### config.mk
export PLATFORM = ihp-sg13g2
export DESIGN_NAME = sifh_frame_sequencer
export DESIGN_NICKNAME = d
export VERILOG_FILES = /design/src/rtl/sifh_frame_sequencer_pkg.sv /design/src/rtl/sifh_nested_counter.sv /design/src/rtl/sifh_frame_sequencer.sv
export SDC_FILE = /design/constraint.sdc
export NUM_CORES = 1
export LEC_CHECK = 0
export CORE_ASPECT_RATIO = 1.75
export CORE_MARGIN = 20
export CORE_UTILIZATION = 45
export CTS_BUF_LIST = sg13g2_buf_16
export DETAILED_ROUTE_END_ITERATION = 10
export DONT_BUFFER_PORTS = 1
export SYNTH_ARGS = -nofsm -noshare
export SYNTH_HDL_FRONTEND = slang
export SYNTH_SLANG_ARGS = --single-unit
### constraint.sdc
create_clock -name clk -period 1.85 [get_ports clk]
set_clock_uncertainty 0.15 [all_clocks]
set_input_delay 0.2775 -clock clk [delete_from_list [all_inputs] [get_ports clk]]
set_output_delay 0.2775 -clock clk [all_outputs]
set_load 0.02 [all_outputs]
### src/rtl/sifh_frame_sequencer_pkg.sv
// sifh_frame_sequencer_pkg: shared FSM states, size defaults and the invalid-timestamp marker
package sifh_frame_sequencer_pkg;
    localparam int NP_DEF = 12;
    localparam int DATA_NUM_DEF = 2;
    localparam int PIXEL_NUM_DEF = 2;
    localparam int ACQ_NUM_DEF = 2;
    localparam logic [NP_DEF-1:0] INVALID_TS = '1;
    typedef enum logic [2:0] {IDLE, CLEAR, STREAM, DRAIN, DONE} state_t;
endpackage

### src/rtl/sifh_nested_counter.sv
// sifh_nested_counter: data/pixel/acquisition cascade advanced once per accepted sample
// ports: clk, res (sync active-high), clr (zero all), adv (advance),
//        pixel_idx, acq_idx (current indices), last (all three at maximum)
module sifh_nested_counter
    import sifh_frame_sequencer_pkg::*;
#(
    parameter int DATA_NUM  = DATA_NUM_DEF,
    parameter int PIXEL_NUM = PIXEL_NUM_DEF,
    parameter int ACQ_NUM   = ACQ_NUM_DEF
) (
    input  logic        clk,
    input  logic        res,
    input  logic        clr,
    input  logic        adv,
    output logic [7:0]  pixel_idx,
    output logic [19:0] acq_idx,
    output logic        last
);
    logic [7:0] data_idx;
    logic data_wrap, pixel_wrap;
    assign data_wrap = data_idx == 8'(DATA_NUM - 1);
    assign pixel_wrap = data_wrap && pixel_idx == 8'(PIXEL_NUM - 1);
    assign last = pixel_wrap && acq_idx == 20'(ACQ_NUM - 1);
    always_ff @(posedge clk) begin
        if (res || clr) begin
            data_idx  <= '0;
            pixel_idx <= '0;
            acq_idx   <= '0;
        end else if (adv) begin
            data_idx  <= data_wrap ? '0 : data_idx + 8'd1;
            pixel_idx <= data_wrap ? (pixel_wrap ? '0 : pixel_idx + 8'd1) : pixel_idx;
            acq_idx   <= pixel_wrap ? (last ? '0 : acq_idx + 20'd1) : acq_idx;
        end
    end
endmodule

### src/rtl/sifh_frame_sequencer.sv
// sifh_frame_sequencer: clears the SiFH histogram builder and feeds it two passes of timestamps per frame
// ports: clk, res (sync active-high), start, busy; s_valid/s_data/s_ready upstream stream;
//        hb_res_n, hb_wrEn, hb_data, hb_pass builder side; pixel_idx, acq_idx, pass_done, frame_done status
// optional: SIFH_STALL_TIMEOUT_EN injects an invalid-timestamp write after TIMEOUT idle cycles in STREAM
module sifh_frame_sequencer
    import sifh_frame_sequencer_pkg::*;
#(
    parameter int NP           = NP_DEF,
    parameter int DATA_NUM     = DATA_NUM_DEF,
    parameter int PIXEL_NUM    = PIXEL_NUM_DEF,
    parameter int ACQ_NUM      = ACQ_NUM_DEF,
    parameter int CLR_CYCLES   = 4,
    parameter int DRAIN_CYCLES = 3,
    parameter int TIMEOUT      = 64
) (
    input  logic          clk,
    input  logic          res,
    input  logic          start,
    output logic          busy,
    input  logic          s_valid,
    input  logic [NP-1:0] s_data,
    output logic          s_ready,
    output logic          hb_res_n,
    output logic          hb_wrEn,
    output logic [NP-1:0] hb_data,
    output logic          hb_pass,
    output logic [7:0]    pixel_idx,
    output logic [19:0]   acq_idx,
    output logic          pass_done,
    output logic          frame_done
);
    state_t state, state_nx;
    logic [15:0] tmr;
    logic cleared, hs, inj, adv, last;
    assign busy = state != IDLE;
    assign s_ready = state == STREAM;
    // builder stays in reset after power-up until the first clear; afterwards results stay readable in IDLE
    assign hb_res_n = cleared && state != CLEAR;
    // DRAIN also holds the cycle of the final registered write, so it ends DRAIN_CYCLES later
    assign pass_done = state == DRAIN && tmr == 16'(DRAIN_CYCLES);
    assign frame_done = state == DONE;
    assign hs = s_valid && s_ready;
    assign adv = hs || inj;
`ifdef SIFH_STALL_TIMEOUT_EN
    logic [15:0] stall;
    assign inj = s_ready && !s_valid && stall == 16'(TIMEOUT - 1);
    always_ff @(posedge clk) begin
        stall <= (res || !s_ready || s_valid || inj) ? '0 : stall + 16'd1;
    end
`else
    assign inj = 1'b0;
`endif
    sifh_nested_counter #(
        .DATA_NUM  (DATA_NUM),
        .PIXEL_NUM (PIXEL_NUM),
        .ACQ_NUM   (ACQ_NUM)
    ) u_cnt (
        .clk       (clk),
        .res       (res),
        .clr       (state == CLEAR),
        .adv       (adv),
        .pixel_idx (pixel_idx),
        .acq_idx   (acq_idx),
        .last      (last)
    );
    always_comb begin
        state_nx = state;
        case (state)
            IDLE:    state_nx = start ? CLEAR : IDLE;
            CLEAR:   state_nx = tmr == 16'(CLR_CYCLES - 1) ? STREAM : CLEAR;
            STREAM:  state_nx = adv && last ? DRAIN : STREAM;
            DRAIN:   state_nx = pass_done ? (hb_pass ? DONE : STREAM) : DRAIN;
            default: state_nx = IDLE;
        endcase
    end
    always_ff @(posedge clk) begin
        if (res) begin
            state   <= IDLE;
            tmr     <= '0;
            cleared <= 1'b0;
            hb_wrEn <= 1'b0;
            hb_data <= '0;
            hb_pass <= 1'b0;
        end else begin
            state   <= state_nx;
            tmr     <= state_nx != state ? '0 : tmr + 16'd1;
            cleared <= cleared || (state == CLEAR && state_nx == STREAM);
            hb_wrEn <= adv;
            hb_data <= hs ? s_data : inj ? '1 : hb_data;
            hb_pass <= (state == CLEAR || state == DONE) ? 1'b0 : hb_pass || pass_done;
        end
    end
endmodule

== Word-level counts from Yosys, hierarchy flattened ==
Index checks and enable logic that the tools add are counted.

* $add $sub $neg: 4
* Equality and inequality tests: 11
* Muxes and demuxes: 10
* Reduce and logical (&&, ||, !) cells: 17

{| class="wikitable"
|+ Operators with widths
! kind !! count
|-
| $add 20x1->20 const B || 1
|-
| $eq 20x1->1 const B || 1
|-
| $mux 20 || 1
|-
| $add 16x1->16 const B || 1
|-
| $add 8x1->8 const B || 2
|-
| $eq 16x2->1 const B || 1
|-
| $eq 8x1->1 const B || 2
|-
| $mux 8 || 2
|-
| $mux 12 || 1
|-
| $pmux 3 s4 || 1
|-
| $eq 3x2->1 const B || 3
|-
| $logic_and 1x1->1 || 7
|-
| $mux 3 || 2
|-
| $logic_or 1x1->1 || 4
|-
| $reduce_and 2->1 || 2
|-
| $reduce_or 2->1 || 2
|-
| $eq 3x1->1 const B || 1
|-
| $eq 3x3->1 const B || 1
|-
| $logic_not 3->1 || 1
|-
| $ne 3x1->1 const B || 1
|-
| $ne 3x3->1 || 1
|-
| $reduce_bool 3->1 || 1
|-
| $mux 1 || 2
|-
| $mux 2 || 1
|}

* Register bits after elaboration: 70
* Input bits: 16
* Output and inout port bits: 47
* Logic and storage cells: 51

== Depth between registers and ports, before layout ==
Gate-level depths: netlist (run 1).

* Word-level depth: 9
* Gate-level depth with buffers: 8
* Gate-level depth less buffers: 5

== Hierarchy ==
A second synthesis (run 1) with hierarchy kept.

* Cells, all modules: 382
* Area, all modules: 6617.1 um^2

{| class="wikitable"
|+ Modules (own cells, without submodules)
! module !! instances !! cells each !! area an instance (um^2) !! seq. area each (um^2)
|-
| sifh_nested_counter || 1 || 204 || 3467.3 || 1763.6
|-
| sifh_frame_sequencer || 1 || 178 || 3149.8 || 1665.6
|}

== Worst setup path after synthesis (run 1) ==
OpenSTA, ideal clock, no wires.

* Path kind: register to register
* Start point: reg u_cnt.pixel_idx[4]
* End point: reg u_cnt.acq_idx[14]
* Setup time: 0.122 ns
* Data arrival time: 1.273 ns
* Required time: 1.578 ns
* Path slack: 0.305 ns
* Cell stages (with the launch flop): 6
* Path buffers: 0
* Period minus slack after synthesis: 1.545 ns
* Path through: dfrbpq_1 nor4_2 and4_2 nand4_1 nor4_1 mux2_1

* Cells in the longest elaborated chain, start to end: 4
* Elaborated cells between the ends (all ways): 5
* Classes of those cells: eq/ne (1); mux (1); reduce/logical (3)

{| class="wikitable"
|+ Ends and longest elaborated chain
! element !! line !! text
|-
| start: declaration || sifh_nested_counter.sv:15 || <nowiki>output logic [7:0] pixel_idx,</nowiki>
|-
| start signal: assignment || sifh_nested_counter.sv:31 || <nowiki>pixel_idx <= data_wrap ? (pixel_wrap ? '0 : pixel_idx + 8'd1) : pixel_idx;</nowiki>
|-
| $eq 8x1->1 * || sifh_nested_counter.sv:22 || <nowiki>assign pixel_wrap = data_wrap && pixel_idx == 8'(PIXEL_NUM - 1);</nowiki>
|-
| $logic_and 1x1->1 * || sifh_nested_counter.sv:22 ||
|-
| $logic_and 1x1->1 || sifh_nested_counter.sv:23 || <nowiki>assign last = pixel_wrap && acq_idx == 20'(ACQ_NUM - 1);</nowiki>
|-
| $mux 20 || sifh_nested_counter.sv:32 || <nowiki>acq_idx <= pixel_wrap ? (last ? '0 : acq_idx + 20'd1) : acq_idx;</nowiki>
|-
| end signal: assignment || sifh_nested_counter.sv:32 ||
|-
| end: declaration || sifh_nested_counter.sv:16 || <nowiki>output logic [19:0] acq_idx,</nowiki>
|}

Every way passes the cells marked *; elsewhere a longest branch is shown, timed or not.
A chain may end at the register's enable or synchronous reset.

== Worst setup path after layout (run 1) ==
* Start point: reg state[0]
* End point: reg u_cnt.acq_idx[6]

* Cells in the longest elaborated chain, start to end: 3
* Elaborated cells between the ends (all ways): 5
* Classes of those cells: eq/ne (2); reduce/logical (3)

{| class="wikitable"
|+ Ends and longest elaborated chain
! element !! line !! text
|-
| start: declaration || sifh_frame_sequencer.sv:32 || <nowiki>state_t state, state_nx;</nowiki>
|-
| start signal: assignment || sifh_frame_sequencer.sv:85 || <nowiki>state <= state_nx;</nowiki>
|-
| $eq 3x2->1 || sifh_frame_sequencer.sv:36 || <nowiki>assign s_ready = state == STREAM;</nowiki>
|-
| $logic_and 1x1->1 || sifh_frame_sequencer.sv:42 || <nowiki>assign hs = s_valid && s_ready;</nowiki>
|-
| $reduce_and 2->1 (no source line) || -- ||
|}

Several ways; a longest one is shown, not always the timed one.

==> flow_metrics.env, run 1 <==
export IMPL_outcome="finished, violations left"
export IMPL_violations="fanout limit"
export IMPL_nNetsFinal=513
export IMPL_syn_inst=380
export IMPL_pwr_share_seq_pct=51.6
export IMPL_grt_pass1_vias=2900
export IMPL_clock_path_buffers=2
export IMPL_cts_buffers_inserted=17
export IMPL_place_gp_congestion=0.551
export IMPL_netlist_top_cell_by_area="dfrbpq_1"
export IMPL_drc_errors=0
export IMPL_overflow=0
export IMPL_cts_sinks=70
export IMPL_p_per_area_nw_per_um2=495
export IMPL_synth_most_common_cell="dfrbpq_1"
export IMPL_cp_slowest_cell="nand4_1"
export IMPL_root_buffer="buf_16"
export IMPL_worstHoldPathCells=2
export IMPL_grt_pass1_wl_mm=19.4
export IMPL_clk_pin_slew_ns=0.02
export IMPL_fmax_ghz=0.571
export IMPL_grt_max_degree=19
export IMPL_synth_avg_cell_area_um2=17.1
export IMPL_dp_final_hpwl_mm=9.50
export IMPL_drv_fanout=1
export IMPL_synth_seq_cells=70
export IMPL_synth_top_area_share_pct=52.7
export IMPL_drtIter0Drc=162
export IMPL_floorplan_initialDensity_pct=46.3
export IMPL_hold_path_class="in -> reg"
export IMPL_path_cells="nor2_2 -> and4_1 -> nand4_1 -> buf_4 -> or3_1 -> a21oi_1"
export IMPL_synth_warnings=1
export IMPL_setup_viol=0
export IMPL_insertion_delay_ns=0.21
export IMPL_clockPowerShare_pct=46.6
export IMPL_required_ns=1.78
export IMPL_drv_cap=0
export IMPL_slew_violations=0
export IMPL_yosysUniqueCellTypes=32
export IMPL_tightest_slew_ns=0.379
export IMPL_antenna_found_initial=0
export IMPL_netlist_area_um2=6510
export IMPL_ys_dominant_reg_cell="dfrbpq_1"
export IMPL_comb_power_share_pct=1.8
export IMPL_seq_area_frac_synth_pct=52.7
export IMPL_p_leak_uw=0.418
export IMPL_p_sw_share_pct=14.5
export IMPL_n_tap_cell=0
export IMPL_routed_wl_mm=12.2
export IMPL_post_route_min_period_ns=1.75
export IMPL_drive_gt1_share_pct=5.74
export IMPL_end_kind="flip-flop"
export IMPL_holdWs_ns=0.0218
export IMPL_path_max_fanout=8
export IMPL_cts_tree="done"
export IMPL_rsz0062_at_grt="no"
export IMPL_num_fill_cells=755
export IMPL_ant_nets=0
export IMPL_die_w_um=131
export IMPL_worstPathArrival_ns=1.68
export IMPL_drt_first_pass_iters=4
export IMPL_relSlewSlack_pct=84.9
export IMPL_core_area_um2=14100
export IMPL_synth_area_leaders="dfrbpq_1 (53%), nand2_1 (5.1%), a21oi_1 (4.6%)"
export IMPL_ff2ff_path_depth=6
export IMPL_portBuffers=0
export IMPL_fin_setup_tns_ns=0
export IMPL_via_per_inst=5.75
export IMPL_grt_usage_pct=6.82
export IMPL_finalHoldViolCount=0
export IMPL_htree_levels=4
export IMPL_dieArea_um2=26100
export IMPL_dr_total_vias=2903
export IMPL_worstSetupPathType="reg -> reg"
export IMPL_area_growth_pct=24.2
export IMPL_dieHeight_um=199
export IMPL_antenna_cells=0
export IMPL_post_cts_repair_setup_buffers=0
export IMPL_switchingPower_uw=581
export IMPL_wl_per_cell_um=24.2
export IMPL_yosys_top_cells_count="dfrbpq_1 (70), nand2_1 (46), a21oi_1 (33)"
export IMPL_start_kind="flip-flop"
export IMPL_core_rowCount=41
export IMPL_io_pins=63
export IMPL_peakVddDrop_mv=18.8
export IMPL_critPathMaxStageDelay_ns=0.37
export IMPL_period_share_pct=94.7
export IMPL_intPower_uw=3420
worst max-delay path, delay by kind of cell (launching register included):
family                 cells  cell delay (ns)
AND/OR/NAND/NOR            4             0.97
flip-flops                 1             0.23
buffers and inverters      1             0.20
AO/OA/AOI/OAI              1             0.08
cell usage in the layout, fill, tap and decap left out, types with 18 or more instances in the layout:
cell type / count
tiehi: 70
o21ai_1: 18
dfrbpq_1: 70
nor2_1: 24
nand2_1: 46
inv_1: 20
buf_1: 37
and2_1: 25
xnor2_1: 19
a21oi_1: 33
nand3_1: 18
flip-flops by register name, indices dropped and copies added, names as in the netlist:
signal / flops
tmr: 16
hb_pass: 1
u_cnt.acq_idx: 20
cleared: 1
state: 3
hb_data: 12
u_cnt.pixel_idx: 8
u_cnt.data_idx: 8
hb_wrEn: 1
power by group through the flow:
stage	registers [uW]	logic (uW)	clock network (uW)
2_1_floorplan	2080	49.4	0
3_3_place_gp	2080	58.9	0
3_5_place_dp	2080	59.8	0
4_1_cts	2070	68.3	1900
5_1_grt	2060	83.4	1960
6_report	2070	72.8	1860
metal layers:
layer / track usage, % / routed length (um)
Metal2: 19.2 / 7150
Metal3: 9.46 / 4850
Metal5: 0 / 0
Metal4: 0 / 215
worst paths after layout:
path | start | end | slack (ns)
worst max-delay path | state[0] | u_cnt.acq_idx[6] | 0.1
worst min-delay path | s_data[9] | hb_data[9] | 0.02
worst max register to register | state[0] | u_cnt.acq_idx[6] | 0.1
worst min register to register | cleared | cleared | 0.14
timing repair:
item / 4_1_cts / 5_1_grt
setup endpoints to repair: 0 / 1
gates resized for setup: 0 / 1
hold buffers: 4 / 1
endpoints found under the hold margin: 18 / 1
cell families after synthesis:
family | Yosys count | synth area share (%)
simple gates | 198 | 29.4
flops | 70 | 52.7
compound gates | 52 | 7.33
xor+xnor | 30 | 6.69
buf+inv | 27 | 3.15
mux | 2 | 0.558
other cells | 1 | 0.112
area by class of cell:
| cell class | count | area (um2) | share of cell area [%] |
|---|---|---|---|
| repair buffers | 46 | 397 | 4.92 |
| multi-input cells | 282 | 2870 | 35.5 |
| clock inverters | 10 | 54.4 | 0.673 |
| tie cells | 70 | 508 | 6.29 |
| inverters | 10 | 54.4 | 0.673 |
| clock buffers | 17 | 771 | 9.54 |
| flip-flops and latches | 70 | 3430 | 42.4 |
through the flow:
step / utilization, % / setup WS [ns] / cell area [um2] / cells / total power, uW
global route: 57.5 / 0.0122 / 8080 / 505 / 4110
finish: 57.5 / 0.0975 / 8080 / 505 / 4000
global placement: 50.9 / 0.114 / 7150 / 470 / 2140
detailed placement: 50.9 / 0.0997 / 7150 / 470 / 2140
CTS: 57.2 / 0.0483 / 8040 / 501 / 4030
floorplan: - / 0.305 / 7010 / 449 / 2130
Power figures use the tool's default switching activity.
==> inputs of run 2 (changes only) <==
Settings changed: SYNTH_HIERARCHICAL set to 1.
==> run 2 against run 1 <==
- the run still ends with fanout limit unresolved
- synthesized cell count increased by 0.53%
- hold slack improved by 0.0018 ns
- setup slack improved by 0.012 ns
- combinational power increased by 3.7%
- largest cell class unchanged
- largest power group unchanged
==> flow_metrics.env, run 2 <==
export IMPL_p_leak_uw=0.402
export IMPL_grt_max_degree=18
export IMPL_wl_metal4_um=544
export IMPL_top_regs="u_cnt/acq_idx (20), tmr (16), hb_data (12)"
export IMPL_synth_avg_cell_area_um2=17.3
export IMPL_wl_per_cell_um=24.3
export IMPL_drtIter0Drc=168
export IMPL_violations="fanout limit"
export IMPL_netlist_top_cell_by_area="dfrbpq_1"
export IMPL_drive_gt1_share_pct=8.85
export IMPL_cp_depth=9
export IMPL_min_to="hb_data[8]"
export IMPL_die_w_um=132
export IMPL_clock_path_buffers=2
export IMPL_hold_path_class="in -> reg"
export IMPL_final_area_um2=8280
export IMPL_nNetsFinal=528
export IMPL_ys_dominant_reg_cell="dfrbpq_1"
export IMPL_cts_sinks=70
export IMPL_ff2ff_path_depth=9
export IMPL_antenna_cells=0
export IMPL_holdWs_ns=0.0237
export IMPL_area_growth_pct=25.1
export IMPL_seq_area_frac_synth_pct=51.8
export IMPL_ant_nets=0
export IMPL_wl_metal3_mm=4.17
export IMPL_dieHeight_um=200
export IMPL_worstPathArrival_ns=1.67
export IMPL_slew_violations=0
export IMPL_synth_most_common_cell="dfrbpq_1"
export IMPL_via_per_inst=5.70
export IMPL_relSlewSlack_pct=86.0
export IMPL_num_fill_cells=791
export IMPL_root_buffer="buf_16"
export IMPL_path_delay_family="simple AND/OR/NAND/NOR gates"
export IMPL_yosys_top_cells_count="dfrbpq_1 (70), nand2_1 (41), nor2_1 (32)"
export IMPL_mostFrequentLayoutCells="dfrbpq_1 (70), tiehi (70), buf_1 (50)"
export IMPL_grt_pass1_wl_mm=19.6
export IMPL_routed_wl_mm=12.6
export IMPL_critPathMaxStageDelay_ns=0.23
export IMPL_finalHoldViolCount=0
export IMPL_required_ns=1.77
export IMPL_core_area_um2=14100
export IMPL_worstSetupPathType="reg -> reg"
export IMPL_drc_errors=0
export IMPL_grt_pass1_vias=2913
export IMPL_netlist_area_um2=6620
export IMPL_dp_final_hpwl_mm=9.73
export IMPL_peakVddDrop_mv=13.9
export IMPL_reg2reg_to="tmr[15]"
export IMPL_cts_tree="done"
export IMPL_dr_total_vias=2963
export IMPL_grt_use_metal4_pct=0
export IMPL_worstHoldPathCells=2
export IMPL_start_kind="flip-flop"
export IMPL_largest_reg_flops=20
export IMPL_worst_slack_ns=0.109
export IMPL_syn_inst=382
export IMPL_dieArea_um2=26400
export IMPL_synth_warnings=4
export IMPL_overflow=0
export IMPL_outcome="finished, violations left"
export IMPL_path_max_fanout=5
export IMPL_place_gp_congestion=0.513
export IMPL_drv_fanout=1
export IMPL_post_route_min_period_ns=1.74
export IMPL_portBuffers=0
export IMPL_path_buf_inv=1
export IMPL_end_kind="flip-flop"
export IMPL_grt_use_metal3_pct=8.43
export IMPL_antenna_found_initial=0
export IMPL_r2r_start="u_cnt/pixel_idx[6]"
export IMPL_htree_levels=4
export IMPL_path_cells="nor4_2 -> nand3_1 -> nor3_2 -> and3_1 -> and3_1 -> o21ai_1 -> nand2b_2 -> buf_2 -> a221oi_1"
export IMPL_tightest_slew_ns=0.351
export IMPL_placed_area_um2=7330
export IMPL_busiest_layer="Metal2"
export IMPL_setup_viol=0
export IMPL_n_tap_cell=0
export IMPL_final_util_pct=58.6
export IMPL_r2r_slack_ns=0.11
export IMPL_p_per_area_nw_per_um2=484
export IMPL_period_share_pct=94.1
export IMPL_cts_buffers_inserted=17
export IMPL_core_rowCount=41
export IMPL_pre_cts_ws_ns=-0.0906
export IMPL_drt_first_pass_iters=4
export IMPL_fmax_ghz=0.575
export IMPL_synth_seq_cells=70
export IMPL_min_from="s_data[8]"
export IMPL_drv_cap=0
export IMPL_grt_usage_pct=6.91
export IMPL_yosysUniqueCellTypes=33
export IMPL_synth_area_leaders="dfrbpq_1 (52%), xnor2_1 (5.0%), nand2_1 (4.5%)"
export IMPL_io_pins=63
export IMPL_synth_top_area_share_pct=51.8
export IMPL_path_common_cell="and3_1"
export IMPL_metal2_usage_pct=21.0
export IMPL_clk_pin_slew_ns=0.02
export IMPL_drt_metal2_wl_mm=7.93
export IMPL_max_flop_register="u_cnt/acq_idx"
export IMPL_floorplan_initialDensity_pct=46.8
export IMPL_insertion_delay_ns=0.21
export IMPL_cp_slowest_cell="nor4_2"
-- run 2: cell types whose count changed in the layout (fill, tap and decap cells not counted), moves of 8 or more --
| cell | change |
|---|---|
| buf_1 | +13 |
| nor2_1 | +8 |
| o21ai_1 | -8 |
| nor3_2 | +11 |
| nor3_1 | +8 |
| and2_1 | -16 |
| nand4_1 | -8 |
-- run 2: cells by family (layout without fill, tap and decap cells) --
family          count (synthesis)  count (layout)  synth area share [%]
compound gates                 46              46                  6.80
xor+xnor                       36              36                  7.90
flops                          70              70                  51.8
other cells                     2              70                 0.219
simple gates                  193             193                  28.6
mux                             1               1                 0.274
buf+inv                        34             104                  4.36
-- run 2: per-stage QoR --
stage | cells | TNS (ns) | total power [uW]
2_1_floorplan | 450 | 0 | 2130
3_3_place_gp | 484 | -0.977 | 2150
3_5_place_dp | 484 | -0.828 | 2150
4_1_cts | 512 | 0 | 4030
5_1_grt | 520 | -0.0291 | 4100
6_report | 520 | 0 | 4010
-- run 2: worst max-delay path by stage --
stage | from | endpoint
2_1_floorplan | state[0] | u_cnt/acq_idx[14]
3_3_place_gp | u_cnt/pixel_idx[3] | tmr[3]
3_5_place_dp | u_cnt/pixel_idx[3] | tmr[1]
4_1_cts | u_cnt/pixel_idx[3] | tmr[15]
5_1_grt | u_cnt/pixel_idx[4] | tmr[1]
6_report | u_cnt/pixel_idx[6] | tmr[15]
-- run 2: layout make-up --
class / instances / area, um2 / share of cell area [%]
sequential: 70 / 3430 / 41.4
multi-input combinational: 276 / 2920 / 35.3
clock buffer: 17 / 771 / 9.32
tie: 70 / 508 / 6.14
timing repair buffer: 60 / 501 / 6.05
inverter: 17 / 94.3 / 1.14
clock inverter: 10 / 54.4 / 0.658
-- run 2: routing by layer --
| layer | part of all wire, % | up-vias |
|---|---|---|
| Metal1 | - | 1587 |
| Metal2 | 63 | 1295 |
| Metal3 | 33 | 79 |
| Metal4 | 4.3 | 2 |
| Metal5 | 0.040 | - |
-- run 2: repair_timing --
action,4_1_cts,5_1_grt
setup buffers,0,6
endpoints found under the hold margin,17,0
setup endpoints to repair,13,26
pin swaps,0,4
hold buffers,1,0
resized for setup,1,4
-- run 2: power by group --
part / internal, uW / switching [uW] / total [uW]
logic: 20.6 / 54.9 / 75.5
registers: 2060 / 5.20 / 2060
clock network: 1340 / 529 / 1870
==> inputs of run 3 (changes only) <==
Settings changed: CORE_MARGIN 20 to not set, PLACE_DENSITY set to 0.7, RECOVER_POWER set to 100.
==> run 3 against run 2 <==
- the run still ends with fanout limit unresolved
- combinational power hardly changed
- sequential share of layout area rose by 0.49 points
- count of clock-buffer cells in the layout unchanged
- critical path depth decreased by 5
- first-iteration DRC count grew 5.4%
- hold slack lost 0.00099 ns
- design area fell by 1.2%
- setup slack got worse by 0.022 ns
- via count fell by 1.9%
- wire length decreased by 2.2%
- total power about the same
- flip-flop and latch count unchanged
- critical endpoint is now pass_done
- largest power group unchanged
==> flow_metrics.env, run 3 (synthesized netlist as in run 2, its figures left out) <==
export IMPL_rsz0062_at_grt="no"
export IMPL_p_total_uw=4010
export IMPL_fmax_ghz=0.567
export IMPL_max_flop_register="u_cnt/acq_idx"
export IMPL_ant_nets=0
export IMPL_nNetsFinal=527
export IMPL_n_tap_cell=0
export IMPL_p_leak_uw=0.434
export IMPL_antenna_found_initial=0
export IMPL_placed_area_um2=7310
export IMPL_wl_per_cell_um=23.8
export IMPL_final_area_um2=8180
export IMPL_drv_fanout=1
export IMPL_routed_wl_mm=12.4
export IMPL_drtIter0Drc=177
export IMPL_drc_errors=0
export IMPL_comb_power_share_pct=1.9
export IMPL_post_route_min_period_ns=1.76
export IMPL_finalHoldViolCount=0
export IMPL_busiest_layer="Metal2"
export IMPL_worst_slack_ns=0.0877
export IMPL_place_gp_congestion=0.487
export IMPL_die_w_um=127
export IMPL_period_share_pct=95.3
export IMPL_required_ns=1.42
export IMPL_largest_reg_flops=20
export IMPL_outcome="finished, violations left"
export IMPL_grt_use_metal4_pct=0
export IMPL_area_growth_pct=23.6
export IMPL_portBuffers=0
export IMPL_clock_path_buffers=2
export IMPL_slew_violations=0
export IMPL_setup_viol=0
export IMPL_drive_gt1_share_pct=5.59
export IMPL_io_pins=63
export IMPL_peakVddDrop_mv=3.42
export IMPL_clk_pin_slew_ns=0.02
export IMPL_tightest_slew_ns=0.345
export IMPL_dp_final_hpwl_mm=9.47
export IMPL_grt_max_degree=17
export IMPL_relSlewSlack_pct=86.2
export IMPL_dieArea_um2=24800
export IMPL_core_area_um2=14500
export IMPL_switchingPower_uw=586
export IMPL_grt_use_metal3_pct=9.61
export IMPL_grt_pass1_vias=2920
export IMPL_top_regs="u_cnt/acq_idx (20), tmr (16), hb_data (12)"
export IMPL_pwr_share_seq_pct=51.5
export IMPL_core_rowCount=42
export IMPL_drt_first_pass_iters=5
export IMPL_pre_cts_ws_ns=0.0461
export IMPL_violations="fanout limit"
export IMPL_fin_setup_tns_ns=0
export IMPL_dieHeight_um=195
export IMPL_start_kind="flip-flop"
export IMPL_dr_total_vias=2907
export IMPL_drv_cap=0
export IMPL_p_sw_share_pct=14.6
export IMPL_cts_tree="done"
export IMPL_insertion_delay_ns=0.21
export IMPL_via_per_inst=5.60
export IMPL_root_buffer="buf_16"
export IMPL_cts_buffers_inserted=17
export IMPL_path_max_fanout=6
export IMPL_worstSetupPathType="reg -> out"
export IMPL_metal2_usage_pct=20.7
export IMPL_mostFrequentLayoutCells="dfrbpq_1 (70), tiehi (70), buf_1 (53)"
export IMPL_antenna_cells=0
export IMPL_cts_sinks=70
export IMPL_overflow=0
export IMPL_end_kind="output pin"
export IMPL_num_fill_cells=786
export IMPL_grt_pass1_wl_mm=19.7
export IMPL_floorplan_initialDensity_pct=45.7
export IMPL_htree_levels=4
export IMPL_hold_path_class="in -> reg"
export IMPL_grt_usage_pct=7.27
export IMPL_p_per_area_nw_per_um2=490
export IMPL_clockPowerShare_pct=46.6
export IMPL_worstPathArrival_ns=1.33
export IMPL_intPower_uw=3420
## run 3: cell count changes in the layout (fill, tap and decap cells not counted), sizes merged
cell,previous run,this run
dlygate4sd3,1,3
buf,76,73
## run 3: timing repair
| action | 4_1_cts | 5_1_grt |
|---|---|---|
| setup buffers | 0 | 2 |
| hold endpoints to repair | 16 | 0 |
| endpoints found under the setup margin | 0 | 24 |
| gates resized for setup | 0 | 3 |
| hold buffers | 3 | 0 |
## run 3: stage by stage
stage                     hold slack, ns  std cells  util [%]
after CTS                       0.000675        514      56.5
final                             0.0227        519      56.5
after global placement             0.128        484      50.5
after floorplan                    0.123        450         -
after detailed placement           0.132        484      50.5
after global routing             0.00525        519      56.5
## run 3: final cells by class
type | count | area [um2] | area share, %
Inverter | 17 | 92.5 | 1.13
Multi-Input combinational cell | 276 | 2840 | 34.7
Clock buffer | 17 | 771 | 9.43
Sequential cell | 70 | 3430 | 41.9
Clock inverter | 10 | 54.4 | 0.665
Timing Repair Buffer | 59 | 486 | 5.94
Tie cell | 70 | 508 | 6.21
## run 3: metal layers
layer	routed length [um]	vias to the layer above
Metal5	0	-
Metal4	139	0
Metal3	4630	36
Metal2	7600	1285
Metal1	-	1586
## run 3: final timing paths
check | from | endpoint | slack, ns | cells after the start
worst max-delay path | tmr[10] | pass_done | 0.09 | 4
worst min-delay path | s_data[11] | hb_data[11] | 0.02 | 2
worst max register to register | u_cnt/data_idx[2] | u_cnt/acq_idx[17] | 0.13 | 6
worst min register to register | cleared | cleared | 0.14 | 2
## run 3: critical path, stage by stage (launching register included)
cell and delay [ns]:
dfrbpq_1 0.20, or4_1 0.24, nor4_2 0.24, nand4_1 0.27, inv_1 0.17
## run 3: power by group through the flow
stage          logic [uW]  registers [uW]  clock network (uW)
5_1_grt              86.2            2060                1970
3_3_place_gp         64.8            2080                   0
6_report             75.5            2070                1870
3_5_place_dp         65.3            2080                   0
4_1_cts              73.5            2060                1900
2_1_floorplan        50.3            2080                   0
